--- config.mk ---
export PLATFORM = asap7
export DESIGN_NAME = reg_bank
export DESIGN_NICKNAME = d
export VERILOG_FILES = /design/src/rtl/reg_bank_pkg.sv /design/src/rtl/idx_counter.sv /design/src/rtl/reg_bank.sv
export SDC_FILE = /design/constraint.sdc
export NUM_CORES = 1
export LEC_CHECK = 0
export BUFFER_PORTS_ARGS = -buffer_cell BUFx2_ASAP7_75t_R
export CORE_MARGIN = 1
export CORE_UTILIZATION = 50
export CORNER = BC
export DETAILED_ROUTE_END_ITERATION = 7
export PLACE_DENSITY = 0.73
export SYNTH_ARGS = -nofsm -noshare
export SYNTH_HDL_FRONTEND = slang
export SYNTH_HIERARCHICAL = 1
export SYNTH_MINIMUM_KEEP_SIZE = 0
export SYNTH_SLANG_ARGS = --single-unit
--- constraint.sdc ---
# times in ps, capacitances in fF
create_clock -name clk_i -period 305 [get_ports clk_i]
set_input_delay 61 -clock clk_i [delete_from_list [all_inputs] [get_ports clk_i]]
set_output_delay 61 -clock clk_i [all_outputs]
set_load 0.5 [all_outputs]
--- src/rtl/reg_bank_pkg.sv ---
// Shared address-map helpers for the 16-bit datapath register bank.
package reg_bank_pkg;

   localparam int unsigned GPR_BASE = 0;

   function automatic int unsigned idx_base(input int unsigned ngpr);
      return GPR_BASE + ngpr;
   endfunction

   // First address past the counters; it and everything above read as zero.
   function automatic int unsigned const_addr(input int unsigned ngpr, input int unsigned nidx);
      return idx_base(ngpr) + nidx;
   endfunction

   function automatic int unsigned calc_aw(input int unsigned ngpr, input int unsigned nidx);
      return (ngpr + nidx + 1 > 1) ? $clog2(ngpr + nidx + 1) : 1;
   endfunction

endpackage

--- src/rtl/idx_counter.sv ---
// Loop-index counter: bus load, decrement to zero with done pulse, optional reload.
module idx_counter #(
   parameter int unsigned      WIDTH  = 16,
   parameter logic [WIDTH-1:0] INIT   = '0,
   parameter bit               RELOAD = 1'b0
) (
   input  logic             clk_i,
   input  logic             rst_ni,
   input  logic             ld_i,
   input  logic             dec_i,
   input  logic [WIDTH-1:0] data_i,
   output logic [WIDTH-1:0] cnt_d_o,
   output logic [WIDTH-1:0] cnt_q_o,
   output logic             zero_o,
   output logic             done_o
);

   logic [WIDTH-1:0] cnt_q, cnt_d;
   logic             done_q, done_d;

   always_comb begin
      cnt_d  = cnt_q;
      done_d = 1'b0;
      if (ld_i) begin
         cnt_d = data_i;
      end else if (dec_i) begin
         if (cnt_q > WIDTH'(1)) begin
            cnt_d = cnt_q - WIDTH'(1);
         end else if (cnt_q == WIDTH'(1)) begin
            cnt_d  = '0;
            done_d = 1'b1;
         end else if (RELOAD) begin
            cnt_d = INIT;
         end
      end
   end

   always_ff @(posedge clk_i or negedge rst_ni) begin
      if (!rst_ni) begin
         cnt_q  <= INIT;
         done_q <= 1'b0;
      end else begin
         cnt_q  <= cnt_d;
         done_q <= done_d;
      end
   end

   assign cnt_d_o = cnt_d;
   assign cnt_q_o = cnt_q;
   assign zero_o  = (cnt_q == '0);
   assign done_o  = done_q;

endmodule

--- src/rtl/reg_bank.sv ---
// Register bank: bus-loaded GPRs, index counters and two registered read ports.
module reg_bank
   import reg_bank_pkg::*;
#(
   parameter int unsigned             WIDTH    = 16,
   parameter int unsigned             NGPR     = 4,
   parameter int unsigned             NIDX     = 2,
   parameter logic [NIDX*WIDTH-1:0]   IDX_INIT = {16'd100, 16'd10},
   parameter bit                      RELOAD   = 1'b0,
   parameter int unsigned             AW       = calc_aw(NGPR, NIDX)
) (
   input  logic                   clk_i,
   input  logic                   rst_ni,
   input  logic [WIDTH-1:0]       bus_i,
   input  logic [NGPR-1:0]        ld_i,
   input  logic [NIDX-1:0]        idx_ld_i,
   input  logic [NIDX-1:0]        idx_dec_i,
   input  logic [AW-1:0]          rd_sel_a_i,
   input  logic [AW-1:0]          rd_sel_b_i,
   output logic [WIDTH-1:0]       rd_a_o,
   output logic [WIDTH-1:0]       rd_b_o,
   output logic [NGPR*WIDTH-1:0]  gpr_q_o,
   output logic [NIDX*WIDTH-1:0]  idx_q_o,
   output logic [NIDX-1:0]        idx_zero_o,
   output logic [NIDX-1:0]        idx_done_o
);

   localparam int unsigned IdxBase   = idx_base(NGPR);
   localparam int unsigned ConstAddr = const_addr(NGPR, NIDX);

   logic [NGPR*WIDTH-1:0] gpr_q, gpr_d;
   logic [NIDX*WIDTH-1:0] idx_d;
   logic [WIDTH-1:0]      rd_a_q, rd_a_d, rd_b_q, rd_b_d;

   always_comb begin
      gpr_d = gpr_q;
      for (int unsigned k = 0; k < NGPR; k++) begin
         if (ld_i[k]) begin
            gpr_d[k*WIDTH +: WIDTH] = bus_i;
         end
      end
   end

   always_ff @(posedge clk_i or negedge rst_ni) begin
      if (!rst_ni) begin
         gpr_q <= '0;
      end else begin
         gpr_q <= gpr_d;
      end
   end

   for (genvar g = 0; g < NIDX; g++) begin : g_idx
      idx_counter #(
         .WIDTH  (WIDTH),
         .INIT   (IDX_INIT[g*WIDTH +: WIDTH]),
         .RELOAD (RELOAD)
      ) u_idx (
         .clk_i   (clk_i),
         .rst_ni  (rst_ni),
         .ld_i    (idx_ld_i[g]),
         .dec_i   (idx_dec_i[g]),
         .data_i  (bus_i),
         .cnt_d_o (idx_d[g*WIDTH +: WIDTH]),
         .cnt_q_o (idx_q_o[g*WIDTH +: WIDTH]),
         .zero_o  (idx_zero_o[g]),
         .done_o  (idx_done_o[g])
      );
   end

   // Muxing next-state values gives same-edge write bypass for free.
   function automatic logic [WIDTH-1:0] rd_mux(input logic [AW-1:0]         sel,
                                               input logic [NGPR*WIDTH-1:0] gpr,
                                               input logic [NIDX*WIDTH-1:0] idx);
      logic [WIDTH-1:0] val;
      val = '0;
      if (32'(sel) < ConstAddr) begin
         for (int unsigned k = 0; k < NGPR; k++) begin
            if (32'(sel) == GPR_BASE + k) val = gpr[k*WIDTH +: WIDTH];
         end
         for (int unsigned k = 0; k < NIDX; k++) begin
            if (32'(sel) == IdxBase + k) val = idx[k*WIDTH +: WIDTH];
         end
      end
      return val;
   endfunction

   always_comb begin
      rd_a_d = rd_mux(rd_sel_a_i, gpr_d, idx_d);
      rd_b_d = rd_mux(rd_sel_b_i, gpr_d, idx_d);
   end

   always_ff @(posedge clk_i or negedge rst_ni) begin
      if (!rst_ni) begin
         rd_a_q <= '0;
         rd_b_q <= '0;
      end else begin
         rd_a_q <= rd_a_d;
         rd_b_q <= rd_b_d;
      end
   end

   assign gpr_q_o = gpr_q;
   assign rd_a_o  = rd_a_q;
   assign rd_b_o  = rd_b_q;

endmodule

==> results of run 1 <==
synthesized netlist by cell type, types with 3 or more instances:
| cell type | number | share of area [%] |
|---|---|---|
| INVx1 | 161 | 6.2 |
| NAND2x1 | 131 | 10 |
| DFFASRHQNx1 | 130 | 43 |
| AND2x2 | 88 | 6.7 |
| AND3x1 | 74 | 5.7 |
| AO32x1 | 53 | 5.4 |
| AO21x1 | 27 | 2.1 |
| OR4x1 | 24 | 2.1 |
| AND4x1 | 14 | 1.3 |
| AO22x2 | 13 | 1.7 |
| BUFx6f | 13 | 1.7 |
| OR3x1 | 11 | 0.84 |
| AND4x2 | 10 | 1.0 |
| AO33x2 | 9 | 1.1 |
| XNOR2x2 | 9 | 1.3 |
| BUFx3 | 8 | 0.61 |
| AND3x2 | 7 | 0.63 |
| BUFx2 | 7 | 0.45 |
| XNOR2x1 | 6 | 0.92 |
| BUFx4f | 5 | 0.51 |
| OA21x2 | 5 | 0.45 |
| OAI21x1 | 5 | 0.51 |
| AND5x1 | 4 | 0.41 |
| AO22x1 | 4 | 0.46 |
| AOI22x1 | 4 | 0.51 |
| NAND3x1 | 4 | 0.56 |
| OA211x2 | 4 | 0.41 |
| AND5x2 | 3 | 0.77 |
| AOI211x1 | 3 | 0.46 |
| AOI21x1 | 3 | 0.31 |
| INVx2 | 3 | 0.15 |
| INVx4 | 3 | 0.23 |
| TIEHIx1 | 3 | 0.11 |
cell type report:
cell class	instances	area share, %
clock inverter	2	0.1168
tie	130	4.142
multi-input combinational	525	39.00
timing repair buffer	172	9.325
clock buffer	28	3.685
tap	110	2.336
inverter	168	5.501
sequential	130	35.90
sequential cells by signal, indices dropped and copies added, names as in the netlist:
name and cells:
g_idx.u_idx/cnt_q_o 32, gpr_q_o 64, rd_b_o 16, rd_a_o 16, g_idx.u_idx/done_o 2
cell families (layout without fill, tap and decap cells):
| logic type | Yosys count | in the layout | synth area share, % |
|---|---|---|---|
| compound gates | 133 | 133 | 13.89 |
| xor+xnor | 15 | 15 | 2.183 |
| buf+inv | 201 | 370 | 9.844 |
| flops | 130 | 130 | 43.16 |
| other cells | 3 | 130 | 0.1149 |
| simple gates | 377 | 377 | 30.81 |
metrics by stage:
step	setup slack (ps)	instances
floorplan	53.56	986
global placement	30.49	1235
detailed placement	26.89	1235
CTS	15.07	1265
global route	7.404	1265
finish	14.90	1265
final timing paths:
kind                                                       end  slack, ps  depth (start not counted)                           startpoint
max reg2reg                                rd_a_o[1]$_DFF_PN0_         35                          8  g_idx[1].u_idx/cnt_q_o[0]$_DFF_PN0_
min reg2reg                              gpr_q_o[43]$_DFF_PN0_         53                          2                gpr_q_o[43]$_DFF_PN0_
max in group asynchronous                gpr_q_o[31]$_DFF_PN0_        209                          2                               rst_ni
min                                      gpr_q_o[59]$_DFF_PN0_          8                          1                               rst_ni
max                                              idx_zero_o[1]         15                          3  g_idx[1].u_idx/cnt_q_o[0]$_DFF_PN0_
min in group clk_i         g_idx[1].u_idx/cnt_q_o[2]$_DFF_PN1_         18                          2                             bus_i[2]
metal layers:
layer / up-vias / GRT usage, %
M7: - / 0.03831
M6: 0 / 0.04225
M5: 0 / 3.649
M4: 128 / 4.368
M3: 962 / 24.03
M2: 5050 / 30.39
M1: 3321 / -
power by group:
group | total [mW] | internal (mW) | switching, mW | leakage, nW
Clock | 0.708 | 0.453 | 0.254 | 4.79
Sequential | 0.663 | 0.604 | 0.0588 | 15.4
Combinational | 0.423 | 0.203 | 0.220 | 54.3
Total | 1.79 | 1.26 | 0.533 | 74.5
==> run_results.csv, run 1 <==
group,metric,value,unit
cells_and_area,final_common_cell,"BUFx2",
detailed_routing,drc,0,
global_routing,grtUsageTotal,12.66,%
cells_and_area,fillCellCount,1250,
clock_network,cts_sinks,130,
cells_and_area,antenna_cells,0,
clock_network,holdBufCountCts,0,
power_and_ir_drop,max-vdd-ir-drop,3934,uV
synthesis,ys.flop_type,"DFFASRHQNx1",
place,place_area,132.1,um^2
timing,worst_pin_slew,116.8,ps
min_path,min_path_type,"in2async",
timing,drv_slew,0,
timing,max-slew-margin-rel,63.51,%
job,cap_violations,0,
setup_path,crit_slowest_cell,"DFFASRHQNx1",
synthesis,async_reset_ff_share,100.0,%
clock_network,h-tree-depth,4,
power_and_ir_drop,power_density,13060,mW/mm^2
synthesis,ys_warn_count,34,
setup_path,start_kind,"register",
floorplanning,die_w,17.11,um
floorplanning,ioPinCount,164,
power_and_ir_drop,power.leakage,74.51,nW
timing,min_period,290.1,ps
detailed_routing,via_per_inst,7.479,
clock_network,cts_tree,"built",
synthesis,syn-instance-count,859,
clock_network,clk_pin_slew,11,ps
global_routing,grt_overflow,0,
timing,skew,3.187,ps
clock_network,cts_resized,0,
floorplanning,core_area,223.7,um^2
setup_path,critPathKind,"reg2out",
floorplanning,initial_core_util,51.04,%
setup_path,path_buf_inv,1,
timing,finalHoldViolations,0,
timing,fmax,3.447,GHz
setup_path,worst_path_largest_cell_delay,57,ps
detailed_routing,route.m3.wl,1.453,mm
cells_and_area,multi_input_area,53.54,um^2
clock_network,max-clock-path-buffers,2,
timing,final.period_utilization,95.12,%
cells_and_area,fin_nets,1176,
timing,hold-worst-slack,7.737,ps
global_routing,grt_pass1_vias,8370,
setup_path,cp-end-kind,"primary output",
setup_path,cp_max_fo,14,
cells_and_area,seqCellArea,49.28,um^2
setup_path,crit_arrival,229,ps
synthesis,synth_seq_cells,130,
timing,finalSetupViolCount,0,
clock_network,cts_setup_buffers,0,
synthesis,syn_area,114.2,um^2
setup_path,crit_required,244,ps
floorplanning,num_rows,55,
detailed_routing,avgRoutedWirePerCell,2.476,um
place,hpwl,2.307,mm
setup_path,crit_chain,"AND4x2, AND4x1, BUFx2",
synthesis,postSynthAreaPerCell,0.1329,um^2
place,port_buffers,163,
cells_and_area,final_cell_mix,"BUFx2, INVx1, NAND2x1",
detailed_routing,wirelength,3.132,mm
cells_and_area,area_growth,20.22,%
detailed_routing,num_vias,9461,
outcome,status,"complete, no violations",
detailed_routing,dr_wl_m4,503,um
clock_network,clk_latency,62,ps
cells_and_area,drive_gt1_share,31.69,%
cells_and_area,final_util,61.36,%
global_routing,grt_max_degree,42,
detailed_routing,drt_pass1_iterations,4,
floorplanning,fp.dieH,17.11,um
detailed_routing,drtIter0Drc,335,
cells_and_area,design_area,137.3,um^2
detailed_routing,highest_layer,"M5",
place,gp_congestion,0.6118,
timing,setup_tns,0,ps
global_routing,grt_pass1_wl,4.660,mm
floorplanning,die_area,292.8,um^2
synthesis,synth_cell_types,40,
clock_network,cts_buffers,17,
synthesis,seq_area_frac_synth,43.16,%
power_and_ir_drop,finalPower,1.793,mW
clock_network,root_buffer,"BUFx4",
setup_path,path_delay_family,"simple AND/OR/NAND/NOR gates",
detailed_routing,ant_nets,0,
detailed_routing,wl_m2,1.068,mm
timing,rsz0062_at_grt,"false",
Power figures use the tool's default switching activity.
==> inputs of run 2 (changes only) <==
- ABC_AREA: default -> 1
- HOLD_SLACK_MARGIN: default -> 3.0
- PLACE_DENSITY: 0.73 -> 0.72
==> run 2 against run 1 <==
  * Die area is 17% higher
  * Combinational power is 19% higher
  * Flip-flop and latch count stayed put
  * Total power is 3.1% higher
  * Clock skew is 2.1 ps higher
  * Critical endpoint is now idx_zero_o[0]
==> run_results.csv, run 2 <==
group,metric,value,unit
power_and_ir_drop,power.leakage,79.48,nW
floorplanning,die_area,342.2,um^2
outcome,status,"complete, no violations",
synthesis,syn_area,136.1,um^2
clock_network,max-clock-path-buffers,2,
detailed_routing,route.m3.wl,1.765,mm
detailed_routing,ant_nets,0,
setup_path,r2r_slack,40,ps
timing,skew,5.260,ps
setup_path,crit_arrival,213,ps
setup_path,critPathKind,"reg2out",
setup_path,cp-end-kind,"primary output",
detailed_routing,via_per_inst,6.380,
setup_path,rr_endpoint,"rd_b_o[12]$_DFF_PN0_",
power_and_ir_drop,max-vdd-ir-drop,3942,uV
timing,worst_slack,30.71,ps
setup_path,start_kind,"register",
global_routing,grt_pass1_vias,9131,
floorplanning,core_area,266.8,um^2
place,dp.cells,1493,
clock_network,h-tree-depth,4,
clock_network,clk_latency,64,ps
timing,setup_tns,0,ps
detailed_routing,drtIter0Drc,141,
setup_path,crit_top_cell,"NAND2x2",
global_routing,grt_max_degree,46,
synthesis,seq_area_frac_synth,36.21,%
floorplanning,die_w,18.50,um
global_routing,grt_overflow,0,
synthesis,netlist_top_cells_area,"DFFASRHQNx1, NOR2x1, NAND2x1, INVx1, NAND3x1",
clock_network,cts_resized,0,
setup_path,r2r_cells,11,
synthesis,async_reset_ff_share,100.0,%
detailed_routing,dr_wl_m4,292,um
floorplanning,initial_core_util,51.01,%
timing,finalHoldViolations,0,
clock_network,cts_buffers,17,
cells_and_area,antenna_cells,0,
detailed_routing,wirelength,3.257,mm
timing,rsz0062_at_grt,"false",
synthesis,yosysTopAreaCellShare,36.21,%
timing,worst_pin_slew,158.3,ps
floorplanning,fp.dieH,18.50,um
job,cap_violations,0,
clock_network,root_buffer,"BUFx4",
synthesis,synth_cell_types,33,
cells_and_area,area_growth,17.67,%
floorplanning,ioPinCount,164,
cells_and_area,fin_nets,1424,
synthesis,ys.flop_type,"DFFASRHQNx1",
clock_network,cts_sinks,130,
place,hpwl,2.622,mm
power_and_ir_drop,finalPower,1.849,mW
synthesis,synth_seq_cells,130,
timing,fmax,3.646,GHz
setup_path,crit_chain,"NAND2x2, NOR2x2, NAND2x2, NOR2x1, BUFx2",
clock_network,cts_setup_buffers,0,
clock_network,clk_pin_slew,13,ps
cells_and_area,final_cell_count_no_fill,1525,
cells_and_area,drive_gt1_share,23.77,%
setup_path,crit_required,244,ps
place,post-place-ws,45.31,ps
setup_path,reg2reg_from,"g_idx[0].u_idx/cnt_q_o[0]$_DFF_PN0_",
cells_and_area,final_cell_mix,"NOR2x1, INVx1, BUFx2",
cells_and_area,largest_reg_flops,64,
cells_and_area,fillCellCount,1565,
timing,final.period_utilization,89.93,%
min_path,min_path_type,"in2async",
detailed_routing,wl_m2,1.093,mm
clock_network,cts_tree,"built",
setup_path,worst_path_largest_cell_delay,60,ps
setup_path,crit_slowest_cell,"DFFASRHQNx1",
global_routing,grtUsageTotal,11.68,%
place,port_buffers,163,
timing,hold-worst-slack,9.066,ps
place,gp_congestion,0.5981,
timing,max-slew-margin-rel,50.52,%
power_and_ir_drop,power_density,11540,mW/mm^2
timing,drv_slew,0,
cells_and_area,final_common_cell,"NOR2x1",
synthesis,postSynthAreaPerCell,0.1228,um^2
synthesis,ys_warn_count,34,
detailed_routing,drt_pass1_iterations,4,
clock_network,holdBufCountCts,0,
detailed_routing,drc,0,
synthesis,yosysMostFrequentCell,"NOR2x1",
synthesis,synth_common_cells,"NOR2x1, INVx1, DFFASRHQNx1",
global_routing,grt_pass1_wl,4.972,mm
synthesis,syn-instance-count,1108,
setup_path,cp_max_fo,6,
floorplanning,num_rows,60,
timing,finalSetupViolCount,0,
timing,min_period,274.3,ps
synthesis,synth.largest_area_cell,"DFFASRHQNx1",
detailed_routing,avgRoutedWirePerCell,2.136,um
detailed_routing,num_vias,9729,
## run 2: cell types whose count changed after synthesis, sizes merged, moves of 26 or more
cell / change
NOR2: +329
AND3: -69
AO32: -53
NAND3: +50
INV: +48
OAI21: +42
AND2: -37
AOI21: +26
## run 2: layer usage
metal | global-route usage, % | share of wire [%] | vias to the layer above
M1 | - | - | 3711
M2 | 24.71 | 34 | 5316
M3 | 26.19 | 54 | 588
M4 | 2.658 | 9.0 | 114
M5 | 2.933 | 3.3 | 0
M6 | 0 | 0 | 0
M7 | 0 | 0 | -
## run 2: how the worst max path moves through the flow
stage	from	to	cells after the start	slack (ps)
floorplan	g_idx[0].u_idx/cnt_q_o[0]$_DFF_PN0_	rd_a_o[14]$_DFF_PN0_	11	63
global placement	g_idx[0].u_idx/cnt_q_o[0]$_DFF_PN0_	rd_a_o[14]$_DFF_PN0_	11	49
detailed placement	g_idx[0].u_idx/cnt_q_o[0]$_DFF_PN0_	rd_a_o[12]$_DFF_PN0_	11	45
CTS	g_idx[0].u_idx/cnt_q_o[0]$_DFF_PN0_	idx_zero_o[0]	5	29
global route	g_idx[0].u_idx/cnt_q_o[0]$_DFF_PN0_	idx_zero_o[0]	5	23
finish	g_idx[0].u_idx/cnt_q_o[0]$_DFF_PN0_	idx_zero_o[0]	5	31
## run 2: per-stage QoR
| step | util (%) | instance area [um^2] |
|---|---|---|
| 2_1_floorplan | - | 141.7 |
| 3_3_place_gp | 58.08 | 155.0 |
| 3_5_place_dp | 58.08 | 155.0 |
| 4_1_cts | 60.02 | 160.1 |
| 5_1_grt | 60.02 | 160.1 |
| 6_report | 60.02 | 160.1 |
## run 2: area by class of cell
class / count / area, um^2 / share of cell area, %
Multi-Input combinational cell: 720 / 73.48 / 45.88
Sequential cell: 130 / 49.28 / 30.77
Timing Repair Buffer: 177 / 13.30 / 8.303
Inverter: 216 / 9.725 / 6.072
Tie cell: 130 / 5.686 / 3.551
Clock buffer: 22 / 4.316 / 2.695
Tap cell: 120 / 3.499 / 2.185
Clock inverter: 10 / 0.8602 / 0.5371
## run 2: critical path: cells and delay by family (launching register included)
| family | cells | cell delay [ps] |
|---|---|---|
| and+or+nand+nor | 4 | 73 |
| DFF | 1 | 60 |
| buffers and inverters | 1 | 15 |
## run 2: kinds of logic (layout without fill, tap and decap cells)
logic type	after synthesis	count (layout)	synth area share [%]
other cells	3	130	0.09641
simple gates	597	597	43.01
compound gates	102	102	8.452
flops	130	130	36.21
xor+xnor	21	21	2.528
buf+inv	255	425	9.705
## run 2: power by group
group	internal (mW)	leakage, nW	switching (mW)	total [mW]
logic	0.195	59.8	0.310	0.505
clock network	0.414	4.72	0.292	0.706
registers	0.578	14.9	0.0590	0.637
total	1.19	79.5	0.662	1.85
==> inputs of run 3 (changes only) <==
- BUFFER_PORTS_ARGS: -buffer_cell BUFx2_ASAP7_75t_R -> -buffer_cell BUFx4_ASAP7_75t_R
- CORE_MARGIN: 1 -> 2
- GPL_TIMING_DRIVEN: default -> 0
==> run 3 against run 2 <==
  * Total power grew 1.6%
  * Clock power shrank 3.7%
  * Flip-flop and latch count did not move
  * Maximum frequency shrank 2.3%
  * Highest routed layer unchanged
==> run_results.csv, run 3 (same netlist as run 2, synthesis figures left out) <==
group,metric,value,unit
power_and_ir_drop,power_density,11280,mW/mm^2
setup_path,path_buf_inv,1,
place,port_buffers,151,
cells_and_area,design_area,166.4,um^2
cells_and_area,area_growth,22.26,%
place,hpwl,2.818,mm
setup_path,r2r_slack,29,ps
job,cap_violations,0,
timing,skew,4.739,ps
outcome,status,"complete, no violations",
detailed_routing,wirelength,3.407,mm
detailed_routing,num_vias,9876,
timing,rsz0062_at_grt,"false",
cells_and_area,fin_nets,1439,
clock_network,cts_resized,0,
detailed_routing,wl_m2,1.234,mm
cells_and_area,largest_reg_flops,64,
place,place_area,160.6,um^2
timing,final.period_utilization,92.01,%
cells_and_area,fillCellCount,1609,
timing,finalSetupViolCount,0,
global_routing,grt_pass1_wl,5.037,mm
setup_path,start_kind,"register",
setup_path,cp_max_fo,6,
setup_path,critPathKind,"reg2out",
power_and_ir_drop,max-vdd-ir-drop,5041,uV
clock_network,h-tree-depth,4,
clock_network,holdBufCountCts,0,
timing,fmax,3.563,GHz
timing,max-slew-margin-rel,62.44,%
clock_network,clk_latency,63,ps
floorplanning,die_area,420.2,um^2
power_and_ir_drop,power.leakage,85.50,nW
floorplanning,core_area,265.9,um^2
global_routing,grt_pass1_vias,8791,
timing,min_period,280.6,ps
setup_path,crit_required,244,ps
detailed_routing,drtIter0Drc,140,
floorplanning,num_rows,60,
setup_path,worst_path_largest_cell_delay,62,ps
detailed_routing,via_per_inst,6.413,
power_and_ir_drop,power.switching,0.6770,mW
clock_network,cts_sinks,130,
cells_and_area,multi_input_area,73.48,um^2
timing,worst_pin_slew,120.2,ps
cells_and_area,final_common_cell,"NOR2x1",
detailed_routing,ant_nets,0,
setup_path,crit_arrival,220,ps
cells_and_area,final_cell_count_no_fill,1540,
global_routing,grtUsageTotal,9.768,%
clock_network,root_buffer,"BUFx4",
cells_and_area,antenna_cells,0,
floorplanning,initial_core_util,51.18,%
setup_path,cp-end-kind,"primary output",
setup_path,crit_top_cell,"NAND2x2",
power_and_ir_drop,combPwrFrac,30.0,%
detailed_routing,route.m3.wl,1.677,mm
cells_and_area,drive_gt1_share,24.58,%
power_and_ir_drop,p_sw_share,36.06,%
timing,drv_slew,0,
cells_and_area,final_cell_mix,"NOR2x1, INVx1, BUFx4",
timing,setup_tns,0,ps
floorplanning,die_w,20.50,um
power_and_ir_drop,internal_power,1.200,mW
detailed_routing,dr_wl_m4,362,um
power_and_ir_drop,pwr-share-clk,36.2,%
setup_path,crit_chain,"NAND2x2, NOR2x2, NAND2x2, NOR2x1, BUFx4",
setup_path,crit_slowest_cell,"DFFASRHQNx1",
clock_network,clk_pin_slew,14,ps
place,gp_congestion,0.5932,
min_path,min_path_type,"in2async",
setup_path,path_delay_family,"simple AND/OR/NAND/NOR gates",
detailed_routing,drc,0,
detailed_routing,avgRoutedWirePerCell,2.212,um
clock_network,max-clock-path-buffers,2,
place,dp.cells,1506,
clock_network,cts_setup_buffers,0,
floorplanning,fp.dieH,20.50,um
global_routing,grt_overflow,0,
timing,finalHoldViolations,0,
clock_network,cts_buffers,17,
power_and_ir_drop,pwr-share-seq,33.7,%
detailed_routing,drt_pass1_iterations,7,
floorplanning,ioPinCount,164,
cells_and_area,seqCellArea,49.28,um^2
clock_network,cts_tree,"built",
global_routing,grt_max_degree,131,
run 3: changes by cell type in the layout (fill, tap and decap cells not counted), moves of 2 or more:
| cell | before | now |
|---|---|---|
| BUFx12 | 3 | 1 |
| BUFx16f | 0 | 2 |
| BUFx2 | 163 | 21 |
| BUFx4 | 1 | 152 |
| BUFx4f | 0 | 2 |
| INVx5 | 6 | 9 |
run 3: through the flow:
step | util (%) | hold WS, ps | power [mW] | setup WS, ps
finish | 62.57 | 6.599 | 1.877 | 24.37
global route | 62.57 | 6.070 | 1.935 | 16.64
CTS | 62.33 | 13.42 | 1.883 | 24.32
detailed placement | 60.38 | 42.23 | 1.208 | 38.11
global placement | 60.38 | 42.88 | 1.204 | 37.83
floorplan | - | 35.21 | 0.9991 | 63.14
run 3: path summary, 6_finish.rpt:
path                                                startpoint                                    to  cells past startpoint
setup / recovery           g_idx[0].u_idx/cnt_q_o[0]$_DFF_PN0_                         idx_zero_o[0]                      5
hold / removal                                          rst_ni  g_idx[1].u_idx/cnt_q_o[11]$_DFF_PN0_                      1
setup reg to reg           g_idx[0].u_idx/cnt_q_o[0]$_DFF_PN0_                   rd_a_o[9]$_DFF_PN0_                     10
hold reg to reg                          gpr_q_o[36]$_DFF_PN0_                 gpr_q_o[36]$_DFF_PN0_                      1
max in group asynchronous                               rst_ni   g_idx[1].u_idx/cnt_q_o[5]$_DFF_PN1_                      3
min in group clk_i                                idx_dec_i[1]       g_idx[1].u_idx/done_o$_DFF_PN0_                      2
run 3: power by group through the flow:
stage	clock network [mW]	registers, mW	logic [mW]
floorplan	0	0.636	0.363
global placement	0	0.644	0.560
detailed placement	0	0.645	0.563
CTS	0.683	0.635	0.565
global route	0.706	0.637	0.592
finish	0.680	0.633	0.564
run 3: layout make-up:
type	count	area share, %
tap	120	2.103
multi-input combinational	720	44.16
buffer	39	2.094
clock buffer	19	2.269
inverter	216	5.844
clock inverter	13	0.8499
sequential	130	29.62
timing repair buffer	153	9.647
tie	130	3.417
run 3: layer usage:
layer	vias up	share of wire (%)	track usage, %
M2	5375	36	21.72
M6	0	0	0
M1	3740	-	-
M7	-	0	0
M5	0	3.9	2.587
M3	656	49	20.08
M4	105	11	3.247
